$ cat src/rtl/approx_mult_error_profiler.sv
// Exhaustive error profiler for an unsigned approximate multiplier: sweeps every
// operand pair, compares z_in with the exact product and accumulates error metrics.
module approx_mult_error_profiler #(
    parameter int W = 8
) (
    input  logic             clk,
    input  logic             rst,
    input  logic             start,
    input  logic             abort,
    output logic [W-1:0]     x_out,
    output logic [W-1:0]     y_out,
    input  logic [2*W-1:0]   z_in,
    output logic             busy,
    output logic             done,
    output logic             result_valid,
    output logic [2*W:0]     err_count,
    output logic [4*W-1:0]   sum_abs_err,
    output logic [2*W-1:0]   max_abs_err,
    output logic [W-1:0]     worst_x,
    output logic [W-1:0]     worst_y
);

    typedef enum logic [1:0] {IDLE, SWEEP, DRAIN, DONE} state_t;

    state_t state, state_nxt;
    logic   start_act, abort_act, done_nxt, last_pair, acc_en;

    logic             vld_p1;
    logic [W-1:0]     x_p1, y_p1;
    logic [2*W-1:0]   z_p1, exact_p1, abs_p1;

    function automatic logic [2*W-1:0] abs_diff(input logic [2*W-1:0] a,
                                                input logic [2*W-1:0] b);
        logic signed [2*W:0] d;
        logic signed [2*W:0] neg;
        d   = $signed({1'b0, a}) - $signed({1'b0, b});
        neg = -d;
        return d[2*W] ? neg[2*W-1:0] : d[2*W-1:0];
    endfunction

    assign last_pair = (x_out == {W{1'b1}}) && (y_out == {W{1'b1}});
    assign busy      = (state == SWEEP) || (state == DRAIN);
    assign acc_en    = vld_p1 && !abort_act;

    always_ff @(posedge clk or posedge rst) begin
        if (rst) begin
            state <= IDLE;
        end else begin
            state <= state_nxt;
        end
    end

    always_comb begin
        state_nxt = state;
        start_act = 1'b0;
        abort_act = 1'b0;
        done_nxt  = 1'b0;
        case (state)
            IDLE, DONE: begin
                if (start) begin
                    state_nxt = SWEEP;
                    start_act = 1'b1;
                end
            end
            SWEEP: begin
                if (abort) begin
                    state_nxt = IDLE;
                    abort_act = 1'b1;
                end else if (last_pair) begin
                    state_nxt = DRAIN;
                end
            end
            DRAIN: begin
                if (abort) begin
                    state_nxt = IDLE;
                    abort_act = 1'b1;
                end else begin
                    state_nxt = DONE;
                    done_nxt  = 1'b1;
                end
            end
            default: state_nxt = IDLE;
        endcase
    end

    // Operand generator: {x,y} as one counter gives y inner, x outer; holds at the last pair
    always_ff @(posedge clk or posedge rst) begin
        if (rst) begin
            x_out        <= '0;
            y_out        <= '0;
            vld_p1       <= 1'b0;
            done         <= 1'b0;
            result_valid <= 1'b0;
        end else begin
            done   <= done_nxt;
            vld_p1 <= (state == SWEEP) && !abort;
            if (start_act) begin
                x_out        <= '0;
                y_out        <= '0;
                result_valid <= 1'b0;
            end else begin
                if ((state == SWEEP) && !abort && !last_pair) begin
                    {x_out, y_out} <= {x_out, y_out} + 1'b1;
                end
                if (done_nxt) begin
                    result_valid <= 1'b1;
                end
            end
        end
    end

    // Stage 1: capture the presented pair and its approximate product
    always_ff @(posedge clk) begin
        x_p1 <= x_out;
        y_p1 <= y_out;
        z_p1 <= z_in;
    end

    assign exact_p1 = {{W{1'b0}}, x_p1} * {{W{1'b0}}, y_p1};
    assign abs_p1   = abs_diff(z_p1, exact_p1);

    // Stage 2: accumulate; strict compare keeps the earliest pair on ties
    always_ff @(posedge clk or posedge rst) begin
        if (rst) begin
            err_count   <= '0;
            sum_abs_err <= '0;
            max_abs_err <= '0;
            worst_x     <= '0;
            worst_y     <= '0;
        end else if (start_act) begin
            err_count   <= '0;
            sum_abs_err <= '0;
            max_abs_err <= '0;
            worst_x     <= '0;
            worst_y     <= '0;
        end else if (acc_en) begin
            err_count   <= err_count + {{(2*W){1'b0}}, (abs_p1 != '0)};
            sum_abs_err <= sum_abs_err + {{(2*W){1'b0}}, abs_p1};
            if (abs_p1 > max_abs_err) begin
                max_abs_err <= abs_p1;
                worst_x     <= x_p1;
                worst_y     <= y_p1;
            end
        end
    end

endmodule

$ cat config.mk
export PLATFORM = asap7
export DESIGN_NAME = approx_mult_error_profiler
export DESIGN_NICKNAME = d
export VERILOG_FILES = /design/src/rtl/approx_mult_error_profiler.sv
export SDC_FILE = /design/constraint.sdc
export NUM_CORES = 1
export LEC_CHECK = 0
export ABC_AREA = 0
export BUFFER_PORTS_ARGS = -buffer_cell BUFx4_ASAP7_75t_R
export CAP_MARGIN = 5
export CORE_ASPECT_RATIO = 1.1
export CORE_MARGIN = 1
export CORE_UTILIZATION = 55
export CORNER = WC
export DETAILED_ROUTE_END_ITERATION = 8
export PLACE_DENSITY = 0.76
export REMOVE_ABC_BUFFERS = 1
export SLEW_MARGIN = 20
export SYNTH_ARGS = -nofsm -noshare
export SYNTH_HDL_FRONTEND = slang
export SYNTH_SLANG_ARGS = --single-unit
$ cat constraint.sdc
# times in ps, capacitances in fF
create_clock -name clk -period 2210 [get_ports clk]
set_clock_uncertainty 15 [all_clocks]
set_input_delay 331.5 -clock clk [delete_from_list [all_inputs] [get_ports clk]]
set_output_delay 331.5 -clock clk [all_outputs]
set_load 2 [all_outputs]
Word-level counts from Yosys, hierarchy flattened
Cells that the tools add are included.
{"block": "op_classes", "muxes": 31, "bitwise": 0, "magnitude_cmp": 1, "div": 0, "addsub": 5, "reduce_logical": 18, "shifts": 0, "eq_ne": 7, "n_mul": 1}
{"operator": "$mux 8", "count": 10}
{"operator": "$mux 16", "count": 4}
{"operator": "$mux 32", "count": 2}
{"operator": "$mux 17", "count": 2}
{"operator": "$add 32x16->32", "count": 1}
{"operator": "$add 17x1->17", "count": 1}
{"operator": "$sub 16x16->17", "count": 1}
{"operator": "$add 16x1->16 const B", "count": 1}
{"operator": "$eq 8x8->1 const B", "count": 2}
{"operator": "$gt 16x16->1", "count": 1}
{"operator": "$mul 8x8->16", "count": 1}
{"operator": "$neg 16->16", "count": 1}
{"operator": "$reduce_bool 16->1", "count": 1}
{"operator": "$mux 1", "count": 8}
{"operator": "$mux 2", "count": 4}
{"operator": "$reduce_bool 2->1", "count": 4}
{"operator": "$pmux 2 s3", "count": 1}
{"operator": "$eq 2x2->1 const B", "count": 2}
{"operator": "$logic_and 1x1->1", "count": 4}
{"operator": "$reduce_and 2->1", "count": 2}
{"operator": "$reduce_or 2->1", "count": 2}
{"operator": "$logic_not 1->1", "count": 3}
{"operator": "$ne 3x3->1 const B", "count": 1}
{"operator": "$eq 2x1->1 const B", "count": 1}
{"operator": "other kinds (3)", "count": 3}
{"block": "totals", "mem_bits_ro": 0, "output_inout_bits": 100, "register_bits": 134, "inputBits": 20, "ram_bits": 0, "wordCells": 77, "latch_bits": 0, "mem_count": 0}

Longest topological paths before layout
Gate-level depths: netlist (run 1).
{"block": "logic_depth", "depth_word": 8, "mapped_depth": 31, "depth_no_buf": 25}

Worst setup path after synthesis (run 1)
OpenSTA, ideal clock, no wires.
{"block": "synth_path", "kind": "flip-flop to flip-flop", "from": "register y_p1[5]", "to": "register sum_abs_err[24]", "synth_period_minus_slack_ps": 1686.2, "path_stages_with_launch": 29, "n_path_buf": 5, "t_arrival_ps": 1633.2, "path_slack_ps": 523.8, "required_ps": 2157.0, "setup_ps": 38.0, "path_cell_list": "DFFHQNx1 BUFx2 OR2x2 FAx1 INVx1 FAx1 FAx1 FAx1 XNOR2x2 AO21x1 NOR2x1 AOI21x1 OA21x2 BUFx2 BUFx2 AND2x2 XNOR2x2 FAx1 OA211x2 OR4x1 MAJx2 OA21x2 OA21x2 OA211x2 OA21x2 BUFx3 BUFx2 OR3x1 AOI21x1"}
{"block": "synth_between", "elab_chain_cells": 7}
{"item": "start, declared", "line_no": "29", "source": "logic [W-1:0] x_p1, y_p1;"}
{"item": "start signal, assigned", "line_no": "115", "source": "y_p1 <= y_out;"}
{"item": "$mul 8x8->16 (*)", "line_no": "119", "source": "assign exact_p1 = {{W{1'b0}}, x_p1} * {{W{1'b0}}, y_p1};"}
{"item": "$sub 16x16->17 (*)", "line_no": "36", "source": "d = $signed({1'b0, a}) - $signed({1'b0, b});"}
{"item": "$neg 16->16", "line_no": "37", "source": "neg = -d;"}
{"item": "$mux 16 (*)", "line_no": "38", "source": "return d[2*W] ? neg[2*W-1:0] : d[2*W-1:0];"}
{"item": "$add 32x16->32 (*)", "line_no": "138", "source": "sum_abs_err <= sum_abs_err + {{(2*W){1'b0}}, abs_p1};"}
{"item": "$mux 32 (*)", "line_no": "136", "source": "end else if (acc_en) begin"}
{"item": "$mux 32 (*)", "line_no": "130", "source": "end else if (start_act) begin"}
{"item": "end signal, assigned", "line_no": "138"}
{"item": "end, declared", "line_no": "17", "source": "output logic [4*W-1:0] sum_abs_err,"}
Every way passes the cells marked *; elsewhere a longest branch is shown, timed or not. The select of a mux whose other input is x is not followed.
A chain may end at the register's enable or synchronous reset.

Final worst setup path (run 1)
{"block": "layout_path", "from": "register y_p1[0]", "to": "register max_abs_err[1]"}
{"block": "layout_between", "elab_chain_cells": 7, "word_cells_on_any_way": 10, "classes_between": "add/sub (2); mul (1); order compare (1); mux (4); reduce/logical (2)"}
{"item": "$mul 8x8->16 (*)", "line_no": "119"}
{"item": "$sub 16x16->17 (*)", "line_no": "36"}
{"item": "$neg 16->16", "line_no": "37"}
{"item": "$mux 16 (*)", "line_no": "38"}
{"item": "$gt 16x16->1 / $mux 16 (equally long branches)", "line_no": "139", "source": "if (abs_p1 > max_abs_err) begin"}
{"item": "$reduce_bool 2->1 (no line) / $mux 16 (equally long branches)"}
{"item": "$reduce_and 2->1 (no line) / $mux 16 (equally long branches)"}
{"item": "end signal, assigned", "line_no": "140", "source": "max_abs_err <= abs_p1;"}
{"item": "end, declared", "line_no": "18", "source": "output logic [2*W-1:0] max_abs_err,"}
Marked as above.

==> metrics.cfg, run 1 <==
[status]
run_status = completed

[sta]
period_share_pct = 82.2
final_hold_viol_count = 0
rsz0062_at_grt = false
setup_tns_ps = 0
worst_pin_slew_ps = 245
final_max_slew_viol_count = 0
post-route-min-period_ps = 1817
relSlewSlack_pct = 23.6
setup_violations = 0
fmax_mhz = 550

[cts]
ctsLongestPathBuffers = 2
cts.clk_slew.worst_paths_ps = 24
numClockSinks = 134
cts_tree = built
cts_hold_buf = 0
clk_latency_ps = 126
post-cts-setup-buffer-count = 0
cts-root-buf = BUFx4
cts_buffers = 17
cts_max_level = 4
cts_resized = 0

[final_layout]
final_cells = 1596
area_delta_synth_final_pct = 11.4
fillers = 1608
drive_gt1_share_pct = 36.9
nets = 1521
postLayoutCoreUtil_pct = 62.1
antennaDiodeCount = 0

[drt]
wire_per_inst_um = 2.04
drt_iter0_drc = 255
wirelength_um = 3250
drc_errors = 0
vias = 11635
first_pass_iters = 4
antenna_left = 0
via_per_inst = 7.29

[die]
fp.dieW_um = 18.6
core_um2 = 300
io_pins = 120
die-area_um2 = 378
std_cell_rows = 67
die_h_um = 20.3
start_util_pct = 55.8

[min_path]
hold_class = register to register

[worst_setup_path]
crit_path_end_kind = register
r2r_setup_slack_ps = 393
arrival_ps = 1894
crit_required_ps = 2287
cp-start-kind = register
path_class = register to register
cp_max_fo = 36

[run]
maxCapViolCount = 0

[placement]
port-buffer-count = 119
place_inst = 1560
place_congestion = 0.620
dp.final_hpwl_um = 2530

[grt]
grt_pass1_wl_um = 5280
grt_pass1_vias = 11003
grt_use_total_pct = 10.6
overflow = 0
grt_max_degree = 72

[synth]
ys_types = 44
synthFlopType = DFFASRHQNx1
syn-cell-area_um2 = 167
syn_avg_cell_area_um2 = 0.129
synthArstFlopShare_pct = 76.1
ys_seq_area_share_pct = 28.7
synth_area_leaders = DFFASRHQNx1 23%, XNOR2x2 7.8%, FAx1 6.3%
netlist_instances = 1297
yosysTopAreaCellShare_pct = 23.1
ys_ff_latch = 134
yosysTopAreaCell = DFFASRHQNx1
synth.cells.most_frequent = 168 x INVx1, 102 x DFFASRHQNx1, 90 x NAND2x1
yosysWarningCount = 1
synthMostInstantiatedCell = INVx1

[power_and_ir_drop]
ir_worst_vdd_v = 0.000792
power.leakage_nw = 2200
cellPowerDensity_nw_per_um2 = 1420

layer usage:
layer / wire length (um) / track usage (%)
M2: 1130 / 23.1
M3: 1760 / 23.4
M4: 284 / 2.44
M5: 74 / 2.21
M6: 0 / 0
M7: 0 / 0
logic make-up after synthesis:
kind of cell	synth area share [%]
simple gates	26.4
buf+inv	9.77
compound gates	16.9
flops	28.7
xor+xnor	9.88
fa+ha+maj	8.31
other cells	0.0261
flip-flops by register name, indices dropped and copies added (netlist names):
signal and count:
sum_abs_err 32, x_out 8, x_p1 8, err_count 17, worst_x 8, y_out 8, result_valid 1, y_p1 8
worst_y 8, z_p1 16, vld_p1 1, max_abs_err 16, state 2, done 1
where the power goes:
part	switching, W	internal, W	total [W]	leakage [nW]
Sequential	0.0000127	0.0000590	0.0000720	290
Clock	0.0000258	0.0000409	0.0000668	123
Combinational	0.0000604	0.0000643	0.000127	1780
placed cells by master, fill, tap and decap left out, types with 17 or more instances in the layout:
cell / Yosys / final
AND2x2: 60 / 60
AND3x1: 60 / 60
AO21x1: 36 / 35
BUFx10: 0 / 17
BUFx4: 0 / 120
DFFASRHQNx1: 102 / 102
DFFHQNx1: 32 / 32
FAx1: 52 / 52
INVx1: 168 / 167
MAJx2: 25 / 25
NAND2x1: 90 / 90
NOR2x1: 58 / 58
OA211x2: 57 / 57
OA21x2: 44 / 44
OAI21x1: 42 / 42
OR2x2: 67 / 67
OR3x1: 69 / 69
OR4x1: 26 / 26
TIEHIx1: 1 / 102
XNOR2x2: 81 / 81
XOR2x2: 21 / 21
stage by stage:
step	setup WS, ps	power [W]	hold slack, ps	cell area, um2
after floorplan	582	0.000169	77.8	163
after global placement	444	0.000198	80.1	179
after detailed placement	423	0.000199	79.5	180
after CTS	399	0.000266	76.6	186
after global routing	344	0.000274	80.5	186
final	393	0.000265	74.9	186
area by class of cell:
| class | instances | area (um2) | area share, % |
|---|---|---|---|
| clock buffers | 24 | 5.21 | 2.79 |
| well taps | 134 | 3.91 | 2.10 |
| multi-input cells | 896 | 103 | 55.2 |
| flip-flops and latches | 134 | 48.0 | 25.8 |
| clock inverters | 8 | 1.28 | 0.689 |
| inverters | 168 | 7.39 | 3.97 |
| repair buffers | 130 | 13.2 | 7.06 |
| tie cells | 102 | 4.46 | 2.39 |
path summary, 6_finish.rpt:
kind,start,end,cells past startpoint
setup / recovery,y_p1[0],max_abs_err[1],21
max in group asynchronous,rst,max_abs_err[14],3
setup reg to reg,y_p1[0],max_abs_err[1],21
hold / removal,x_out[4],x_p1[4],1
min in group asynchronous,rst,result_valid,2
hold reg to reg,x_out[4],x_p1[4],1
critical path, cell delays in order, from the launching register on:
cell and delay [ps]:
DFFHQNx1 156, OR2x2 70, FAx1 99, XNOR2x2 63, XNOR2x2 57, FAx1 150, FAx1 65, INVx1 47
FAx1 118, OR5x1 92, OR3x1 73, NOR2x1 24, AND4x1 81, AND5x1 101, OR5x1 82, XNOR2x1 45
OA211x2 50, OA211x2 42, OA31x2 119, BUFx3 125, AND2x2 59, OA21x2 31
Power figures use the tool's default switching activity.
==> run 2, diff against run 1 <==
- ABC_AREA: 0 -> 1
- PLACE_DENSITY: 0.76 -> 0.79
- clock period: 2210 -> 1491 ps (I/O delays scaled with it)
==> metrics.cfg, run 2 <==
[cts]
clk_latency_ps = 126  ; about the same
cts_tree = built  ; unchanged
cts.clk_slew.worst_paths_ps = 23  ; was 24 ps
cts-root-buf = BUFx4  ; unchanged
ctsLongestPathBuffers = 2  ; unchanged
cts_hold_buf = 0  ; unchanged
cts_buffers = 17  ; unchanged
numClockSinks = 134  ; unchanged
cts_max_level = 4  ; unchanged

[status]
run_status = completed  ; unchanged

[drt]
drt_iter0_drc = 174  ; was 255
route.m4.wl_um = 290  ; was 284 um
wirelength_um = 3350  ; was 3250 um
m3WireLength_um = 1830  ; was 1760 um
via_per_inst = 6.69  ; was 7.29
drc_errors = 0  ; unchanged
m2Wirelength_um = 1160  ; was 1130 um
antenna_left = 0  ; unchanged
wire_per_inst_um = 1.86  ; was 2.04 um
vias = 12075  ; was 11,635
first_pass_iters = 4  ; unchanged
top_layer_used = M5  ; unchanged

[sta]
relSlewSlack_pct = 28.1  ; was 23.6%
post-route-min-period_ps = 1437  ; was 1817 ps
final.setup.worst_slack_ps = 54.0  ; was 393 ps
rsz0062_at_grt = true  ; was false
setup_violations = 0  ; unchanged
final_max_slew_viol_count = 0  ; unchanged
fmax_mhz = 696  ; was 550 MHz
worst_pin_slew_ps = 230  ; was 245 ps
holdWs_ps = 64.0  ; was 74.9 ps
period_share_pct = 96.4  ; was 82.2%
final_hold_viol_count = 0  ; unchanged

[final_layout]
reg.largest.list = sum_abs_err x32, err_count x17  ; unchanged
nets = 1730  ; was 1,521
largest-register = sum_abs_err  ; unchanged
final_common_cell = INVx1  ; unchanged
largest_register_ffs = 32  ; unchanged
area_delta_synth_final_pct = 17.7  ; was 11.4%
final_cell_mix = 275 x INVx1, 174 x NAND2x1, 134 x NOR2x1, 120 x BUFx4  ; was 167 x INVx1, 120 x BUFx4, 102 x DFFASRHQNx1, 102 x TIEHIx1, 90 x NAND2x1
drive_gt1_share_pct = 25.8  ; was 36.9%
antennaDiodeCount = 0  ; unchanged

[grt]
overflow = 0  ; unchanged
grt_pass1_vias = 11258  ; was 11,003
grt_max_degree = 64  ; was 72
grt_pass1_wl_um = 5340  ; was 5280 um
grt_use_total_pct = 10.8  ; was 10.6%

[worst_setup_path]
slowest_delay_ps = 108  ; was 156 ps
arrival_ps = 1512  ; was 1894 ps
cp-start-kind = register  ; unchanged
cp_max_fo = 12  ; was 36
cp.depth = 31  ; was 21
r2r-start = y_p1[6]  ; was y_p1[0]
crit_required_ps = 1566  ; was 2287 ps
path_class = register to register  ; unchanged
r2r_end = worst_y[1]  ; was max_abs_err[1]
path_buf_inv = 10  ; was 2
crit_path_end_kind = register  ; unchanged
cp_common_cell = INVx1  ; was FAx1
cpMaxStageDelayCell = FAx1  ; was DFFHQNx1
path_delay_family = adder cells  ; was simple AND/OR/NAND/NOR gates
r2r_setup_slack_ps = 54  ; was 393 ps
r2r_cells = 31  ; was 21

[synth]
ys_ff_latch = 134  ; unchanged
yosysTopAreaCellShare_pct = 22.9  ; was 23.1%
syn-cell-area_um2 = 169  ; was 167 um2
synthArstFlopShare_pct = 76.1  ; unchanged
synth.cells.most_frequent = 284 x INVx1, 177 x NAND2x1, 136 x NOR2x1  ; was 168 x INVx1, 102 x DFFASRHQNx1, 90 x NAND2x1
ys_types = 40  ; was 44
yosysWarningCount = 1  ; unchanged
yosysTopAreaCell = DFFASRHQNx1  ; unchanged
synth_area_leaders = DFFASRHQNx1 23%, NAND2x1 9.2%, INVx1 7.4%  ; was DFFASRHQNx1 23%, XNOR2x2 7.8%, FAx1 6.3%
syn_avg_cell_area_um2 = 0.122  ; was 0.129 um2
synthFlopType = DFFASRHQNx1  ; unchanged
ys_seq_area_share_pct = 28.4  ; was 28.7%
synthMostInstantiatedCell = INVx1  ; unchanged
netlist_instances = 1384  ; was 1,297

[die]
std_cell_rows = 67  ; unchanged
fp.dieW_um = 18.7  ; was 18.6 um
die-area_um2 = 381  ; was 378 um2
io_pins = 120  ; unchanged
core_um2 = 301  ; was 300 um2
die_h_um = 20.4  ; was 20.3 um
start_util_pct = 56.1  ; was 55.8%

[power_and_ir_drop]
ir_worst_vdd_v = 0.00143  ; was 0.000792 V
cellPowerDensity_nw_per_um2 = 1960  ; was 1420 nW/um2
power.leakage_nw = 2310  ; was 2200 nW

[run]
maxCapViolCount = 0  ; unchanged

[min_path]
hold_class = register to register  ; unchanged
whs_path_depth = 1  ; unchanged
worst_hold_path.endpoint = y_p1[2]  ; was x_p1[4]
min_from = y_out[2]  ; was x_out[4]

[placement]
dp.final_hpwl_um = 2700  ; was 2530 um
preCtsSetupSlack_ps = -3.08  ; was 423 ps
place_congestion = 0.570  ; was 0.620
port-buffer-count = 119  ; unchanged

run 2: changes by cell type in the layout (fill, tap and decap cells not counted), sizes merged, moves of 34 or more:
cell,previous run,this run
INV,174,297
NAND2,90,201
NOR2,58,142
AOI21,13,91
XNOR2,82,13
BUF,154,221
OR3,69,7
OR2,68,9
OA211,57,2
NAND3,6,56
OAI21,42,76
run 2: worst max-delay path by stage:
| stage | start | endpoint | slack (ps) |
|---|---|---|---|
| finish | y_p1[6] | worst_y[1] | 54 |
| global route | y_p1[6] | sum_abs_err[21] | -9 |
| CTS | y_p1[5] | worst_y[1] | 0.5 |
| detailed placement | y_p1[6] | worst_y[1] | -3 |
| global placement | y_p1[6] | sum_abs_err[24] | 21 |
| floorplan | x_p1[4] | max_abs_err[14] | -325 |
run 2: worst reg2reg max path, delay by kind of cell, from the launching register on:
| kind | cells | stage delay (ps) |
|---|---|---|
| xor gates and xnor gates | 1 | 57 |
| and+or+nand+nor | 10 | 330 |
| buffers and inverters | 10 | 306 |
| AOI/OAI and AO/OA | 6 | 219 |
| adders and majority gates | 4 | 375 |
| DFF | 1 | 101 |
run 2: repair_timing:
item / 4_1_cts / 5_1_grt
gates cloned: 0 / 2
gates resized for setup: 0 / 32
pin swaps: 1 / 40
setup buffers: 0 / 37
endpoints found under the setup margin: 14 / 51
run 2: cell families (layout without fill, tap and decap cells):
kind of cell             Yosys count  after routing  synth area share [%]
adder cells (fa/ha/maj)           58             58                  6.76
XOR/XNOR                          56             56                  5.32
AO/OA/AOI/OAI                    264            264                  17.5
buffers and inverters            332            518                  9.66
flip-flops                       134            134                  28.4
other                              1            102                0.0259
AND/OR/NAND/NOR                  539            539                  32.3
run 2: through the flow:
step	setup TNS (ps)	utilization, %	cells	area (um2)	power, W
floorplan	-7614	-	1441	170	0.000251
global route	-64.1	66.0	1805	199	0.000405
finish	0	66.0	1805	199	0.000389
global placement	0	62.7	1732	189	0.000295
CTS	0	64.5	1764	194	0.000384
detailed placement	-8.78	62.7	1732	189	0.000297
run 2: area by class of cell:
type                    instances  area [um2]
tie cells                     102        4.46
multi-input cells             917         105
well taps                     134        3.91
repair buffers                198        19.2
clock inverters                 9       0.787
fillers                      1647         102
flip-flops and latches        134        48.0
clock buffers                  23        4.52
inverters                     288        12.8
run 2: where the power goes:
group	internal, W	total, W	switching [W]
clock	0.0000514	0.0000871	0.0000356
combinational	0.0000816	0.000212	0.000128
sequential	0.0000803	0.0000907	0.0000101
total	0.000213	0.000389	0.000174
run 2: routing by layer:
layer	track usage, %	vias up
M5	2.06	0
M7	0	-
M6	0	0
M1	-	4618
M3	24.1	642
M4	2.38	97
M2	23.7	6718
